## src/rtl/ipsxe_floating_point_invsqrt_result_buffer_v1_0.sv

```systemverilog
// Result FIFO behind the invsqrt core: captures word + flags, presents them on a
// valid/ready port, and hands out issue credit so a return can never find the FIFO full.
module ipsxe_floating_point_invsqrt_result_buffer_v1_0 #(
  parameter int EXP_WIDTH = 11,
  parameter int MAN_WIDTH = 52,
  parameter int DEPTH     = 16,
  localparam int DW = 1 + EXP_WIDTH + MAN_WIDTH,
  localparam int AW = $clog2(DEPTH),
  localparam int CW = AW + 1
) (
  input  logic          i_clk,
  input  logic          i_rst,
  input  logic          i_aclken,
  input  logic          i_issue,
  output logic          o_issue_ok,
  input  logic          i_res_valid,
  input  logic [DW-1:0] i_res_data,
  input  logic          i_res_invalid_op,
  input  logic          i_res_div_by_zero,
  output logic          o_valid,
  input  logic          i_ready,
  output logic [DW-1:0] o_data,
  output logic          o_invalid_op,
  output logic          o_divide_by_zero,
  output logic [CW-1:0] o_level,
  output logic [CW-1:0] o_inflight,
  output logic [1:0]    o_err
);

  localparam int EW = DW + 2;
  localparam logic [CW-1:0] DEPTH_LVL = DEPTH[CW-1:0];
  localparam logic [CW:0]   DEPTH_OCC = DEPTH[CW:0];

  typedef struct packed {
    logic [DW-1:0] data;
    logic          invalid_op;
    logic          div_by_zero;
  } entry_t;

  entry_t          mem [DEPTH];
  logic [AW-1:0]   wr_ptr, rd_ptr;
  logic [CW-1:0]   level, inflight;
  logic [1:0]      err;

  logic            iss, ret, pop, full, wr, drop, ret_orphan;
  logic [CW:0]     occupancy;
  entry_t          head, wr_entry;

  // Credit counts both stored words and words still inside the core pipeline.
  assign occupancy  = {1'b0, inflight} + {1'b0, level};
  assign o_issue_ok = occupancy < DEPTH_OCC;

  assign iss        = i_issue & i_aclken & o_issue_ok;
  assign ret        = i_res_valid & i_aclken;
  assign pop        = o_valid & i_ready;
  assign full       = (level == DEPTH_LVL);
  assign wr         = ret & (~full | pop);
  assign drop       = ret & full & ~pop;
  assign ret_orphan = ret & (inflight == '0);

  assign wr_entry = '{data: i_res_data, invalid_op: i_res_invalid_op,
                      div_by_zero: i_res_div_by_zero};

  // Storage is deliberately unreset; o_valid gates everything read from it.
  always_ff @(posedge i_clk) begin
    if (wr) mem[wr_ptr] <= wr_entry;
  end

  always_ff @(posedge i_clk) begin
    if (i_rst) begin
      wr_ptr <= '0;
      rd_ptr <= '0;
    end else begin
      if (wr)  wr_ptr <= wr_ptr + AW'(1);
      if (pop) rd_ptr <= rd_ptr + AW'(1);
    end
  end

  always_ff @(posedge i_clk) begin
    if (i_rst) begin
      level <= '0;
    end else if (wr && !pop) begin
      level <= level + CW'(1);
    end else if (!wr && pop) begin
      level <= level - CW'(1);
    end
  end

  // A return with nothing outstanding is not subtracted; it only flags err[1].
  always_ff @(posedge i_clk) begin
    if (i_rst) begin
      inflight <= '0;
    end else if (iss && !ret) begin
      inflight <= inflight + CW'(1);
    end else if (ret && !iss && !ret_orphan) begin
      inflight <= inflight - CW'(1);
    end
  end

  always_ff @(posedge i_clk) begin
    if (i_rst) begin
      err <= '0;
    end else begin
      if (drop)       err[0] <= 1'b1;
      if (ret_orphan) err[1] <= 1'b1;
    end
  end

  assign head    = mem[rd_ptr];
  assign o_valid = (level != '0);

  always_comb begin
    o_data           = '0;
    o_invalid_op     = 1'b0;
    o_divide_by_zero = 1'b0;
    if (o_valid) begin
      o_data           = head.data;
      o_invalid_op     = head.invalid_op;
      o_divide_by_zero = head.div_by_zero;
    end
  end

  assign o_level    = level;
  assign o_inflight = inflight;
  assign o_err      = err;

endmodule

```

## config.mk

```make
export PLATFORM = ihp-sg13g2
export DESIGN_NAME = ipsxe_floating_point_invsqrt_result_buffer_v1_0
export DESIGN_NICKNAME = d
export VERILOG_FILES = /design/src/rtl/ipsxe_floating_point_invsqrt_result_buffer_v1_0.sv
export SDC_FILE = /design/constraint.sdc
export NUM_CORES = 1
export LEC_CHECK = 0
export ABC_AREA = 1
export BUFFER_PORTS_ARGS = -buffer_cell sg13g2_buf_2
export CORE_MARGIN = 35
export CORE_UTILIZATION = 40
export DETAILED_ROUTE_END_ITERATION = 8
export GPL_TIMING_DRIVEN = 0
export HOLD_SLACK_MARGIN = 0.03
export MAX_ROUTING_LAYER = Metal4
export PLACE_DENSITY = 0.56
export SLEW_MARGIN = 0
export SYNTH_ARGS = -nofsm -noshare
export SYNTH_HDL_FRONTEND = slang
export SYNTH_SLANG_ARGS = --single-unit
```

## constraint.sdc

```tcl
create_clock -name i_clk -period 1.7 [get_ports i_clk]
set_clock_uncertainty 0.2 [all_clocks]
set_input_delay 0.17 -clock i_clk [delete_from_list [all_inputs] [get_ports i_clk]]
set_output_delay 0.17 -clock i_clk [all_outputs]
set_load 0.05 [all_outputs]
```

==> impl_metrics.py <==
metrics = {
    "run_status": {
        "status": "finished, violations left",
        "violations": "fanout limit, setup timing",
    },
    "route": {
        "first_iter_violations": 5695,
        "firstDrtPassIters": 5,
        "wl_per_cell_um": 47.8,
        "wirelength_um": 389000,
        "routed.top_layer": "Metal4",
        "drt-vias-per-instance": 6.59,
        "wl_metal4_um": 35400,
        "drc": 0,
        "wl_metal3_um": 187000,
        "ant_nets": 0,
        "via_count": 53600,
        "wl_metal2_um": 167000,
    },
    "sta": {
        "slew_viol_final": 0,
        "setup_viol": 1110,
        "drv_fanout": 1,
        "clock.fmax_ghz": 0.387,
        "maxSlewHeadroom_pct": 77.9,
        "worst_slack_ns": -0.881,
        "fin_crit_sh_pct": 152,
        "rsz0062_at_grt": "true",
        "tightest_slew_ns": 0.555,
        "min_period_ns": 2.58,
        "hold_violations": 0,
    },
    "worst_setup_path": {
        "cp.arrival_ns": 2.21,
        "endpoint_kind": "primary output",
        "crit_type": "reg2out",
        "reg2reg_slack_ns": -0.50,
        "cp_max_fo": 8,
        "rr_startpoint": "o_level[4]$_SDFFE_PP0P_",
        "crit_required_ns": 1.33,
        "critPathLaunchType": "flop",
    },
    "layout": {
        "final_area_mm2": 0.129,
        "n_fill_cell": 12900,
        "antenna_cells": 0,
        "fin_nets": 8206,
        "syn_to_final_growth_pct": 34.9,
        "drive_gt1_share_pct": 15.8,
    },
    "global_routing": {
        "antenna_found_initial": 2,
        "grt_overflow": 0,
        "grt_pass1_vias": 49400,
        "grt_usage_pct": 21.1,
        "grt_max_degree": 17,
        "grt_pass1_wl_um": 504000,
    },
    "cts": {
        "cts_buffer_depth": 4,
        "cts-root-buf": "buf_16",
        "htree_levels": 5,
        "clkSinkCount": 1080,
        "path_clk_slew_ns": 0.02,
        "insertion_delay_ns": 0.43,
        "cts_tree": "done",
        "numCtsBuffers": 184,
    },
    "placement": {
        "io_buffers": 150,
        "postPlaceCellArea_mm2": 0.109,
        "gp_congestion": 0.614,
        "place_hpwl_um": 305000,
        "place_ws_ns": -1.41,
    },
    "die": {
        "die-area_mm2": 0.313,
        "fp.dieH_um": 559,
        "taps": 0,
        "core_region_area_mm2": 0.237,
        "rows": 128,
        "ios": 152,
        "start_util_pct": 40.5,
        "die_x_um": 559,
    },
    "synth": {
        "synthCells": 6028,
        "yosysWarnings": 1,
        "yosys_most_used_dff": "dfrbpq_1",
        "yosysUniqueCellTypes": 28,
        "synth-seq-area-share_pct": 55.2,
        "avgSynthCellArea_um2": 15.9,
        "ys_ff_latch": 1080,
        "syn_area_mm2": 0.0958,
    },
    "job": {
        "cap_violations": 0,
    },
    "worst_hold_path": {
        "hp-class": "reg2reg",
        "hp-start": "rd_ptr[3]$_SDFFE_PP0P_",
    },
    "power_and_ir_drop": {
        "power.density_mw_per_mm2": 606,
        "leakage_nw": 7670,
        "irDropWorstVdd_uv": 32100,
    },
}
## worst max-delay path: stages (launching register included)
cell and delay, ns:
dfrbpq_2 0.28, inv_4 0.08, buf_16 0.10, buf_4 0.11
buf_8 0.13, nand2b_1 0.05, nand3_1 0.07, o21ai_1 0.07
a21oi_1 0.10, a221oi_1 0.48, buf_4 0.29
## synth_stat cells, types with 2 or more instances
library cell / count / area, µm²
nand2_1: 1122 / 8140
dfrbpq_1: 1080 / 52900
nor2_2: 8 / 87.1
nor2_1: 25 / 181
buf_2: 165 / 1500
inv_4: 2 / 21.8
nand3_1: 766 / 6950
nand2b_1: 793 / 7190
inv_1: 201 / 1090
nor2b_1: 3 / 27.2
a221oi_1: 13 / 189
nor2b_2: 2 / 25.4
buf_8: 22 / 519
buf_1: 237 / 1720
buf_4: 134 / 1950
nand2_2: 12 / 131
o21ai_1: 1196 / 10900
a21oi_1: 212 / 1920
nor3_2: 5 / 81.6
inv_2: 8 / 58.1
nand4_1: 2 / 21.8
a21oi_2: 2 / 29.0
nor3_1: 12 / 109
xnor2_1: 2 / 29.0
## sequential cells by signal, summed over array words and instances, names as in the netlist, named ones only
register    flops
o_level         5
mem          1056
o_err           2
wr_ptr          4
o_inflight      5
rd_ptr          4
## cell families after synthesis
logic type / Yosys count / share of synthesized area (%)
compound gates: 1423 / 13.6
xor+xnor: 2 / 0.0303
buf+inv: 770 / 7.20
flops: 1080 / 55.2
other cells: 1 / 0.00758
simple gates: 2752 / 24.0
## final timing paths
| path | end | cells after the start |
|---|---|---|
| worst max register to register | mem[12][45]$_DFFE_PP_ | 16 |
| worst max-delay path | o_data[52] | 10 |
| worst min-delay path | flop | 1 |
| worst min register to register | flop | 1 |
## stage by stage
stage	hold slack, ns	total power, W	TNS (ns)	instances	utilization (%)
floorplan	0.0566	0.0441	-2.53	7107	-
global placement	0.0720	0.0490	-128.32	7257	44.4
global route	0.0713	0.0799	-394.69	8139	54.6
detailed placement	0.0785	0.0500	-810.91	7754	45.9
CTS	0.0849	0.0761	-555.13	8021	51.5
finish	0.0837	0.0783	-296.29	8139	54.6
## cells in the final DEF, fill, tap and decap left out, drive strengths merged
cell,n
buf,1513
o21ai,1196
nand2,1134
tiehi,1080
dfrbpq,1080
nand2b,794
nand3,766
a21oi,214
inv,211
dlygate4sd3,78
nor2,33
nor3,17
a221oi,13
nor2b,5
nand4,2
xnor2,2
and2,1
## area by class of cell
class,count,area [µm²],area share [%]
repair buffers,848,13500,10.5
flip-flops and latches,1080,52900,41.0
inverters,211,1190,0.924
multi-input cells,4177,36400,28.2
clock buffers,191,8660,6.70
tie cells,1080,7840,6.07
plain buffers,552,8640,6.69
## timing repair
| action | 4_1_cts | 5_1_grt |
|---|---|---|
| setup buffers | 5 | 118 |
| setup endpoints to repair | 1118 | 1127 |
| resized for setup | 709 | 770 |
| endpoints found under the hold margin | 553 | 6 |
| pin swaps | 19 | 131 |
| hold buffers | 74 | 5 |
## layer usage
layer	track usage, %	vias up
Metal1	-	24000
Metal2	34.2	26300
Metal3	26.9	3330
Metal4	0.953	0
Metal5	-	-
## where the power goes
group / switching, W / internal, W
clock network: 0.00868 / 0.0164
registers: 0.000605 / 0.0368
logic: 0.0103 / 0.00562
(Power assumes the default switching activity.)
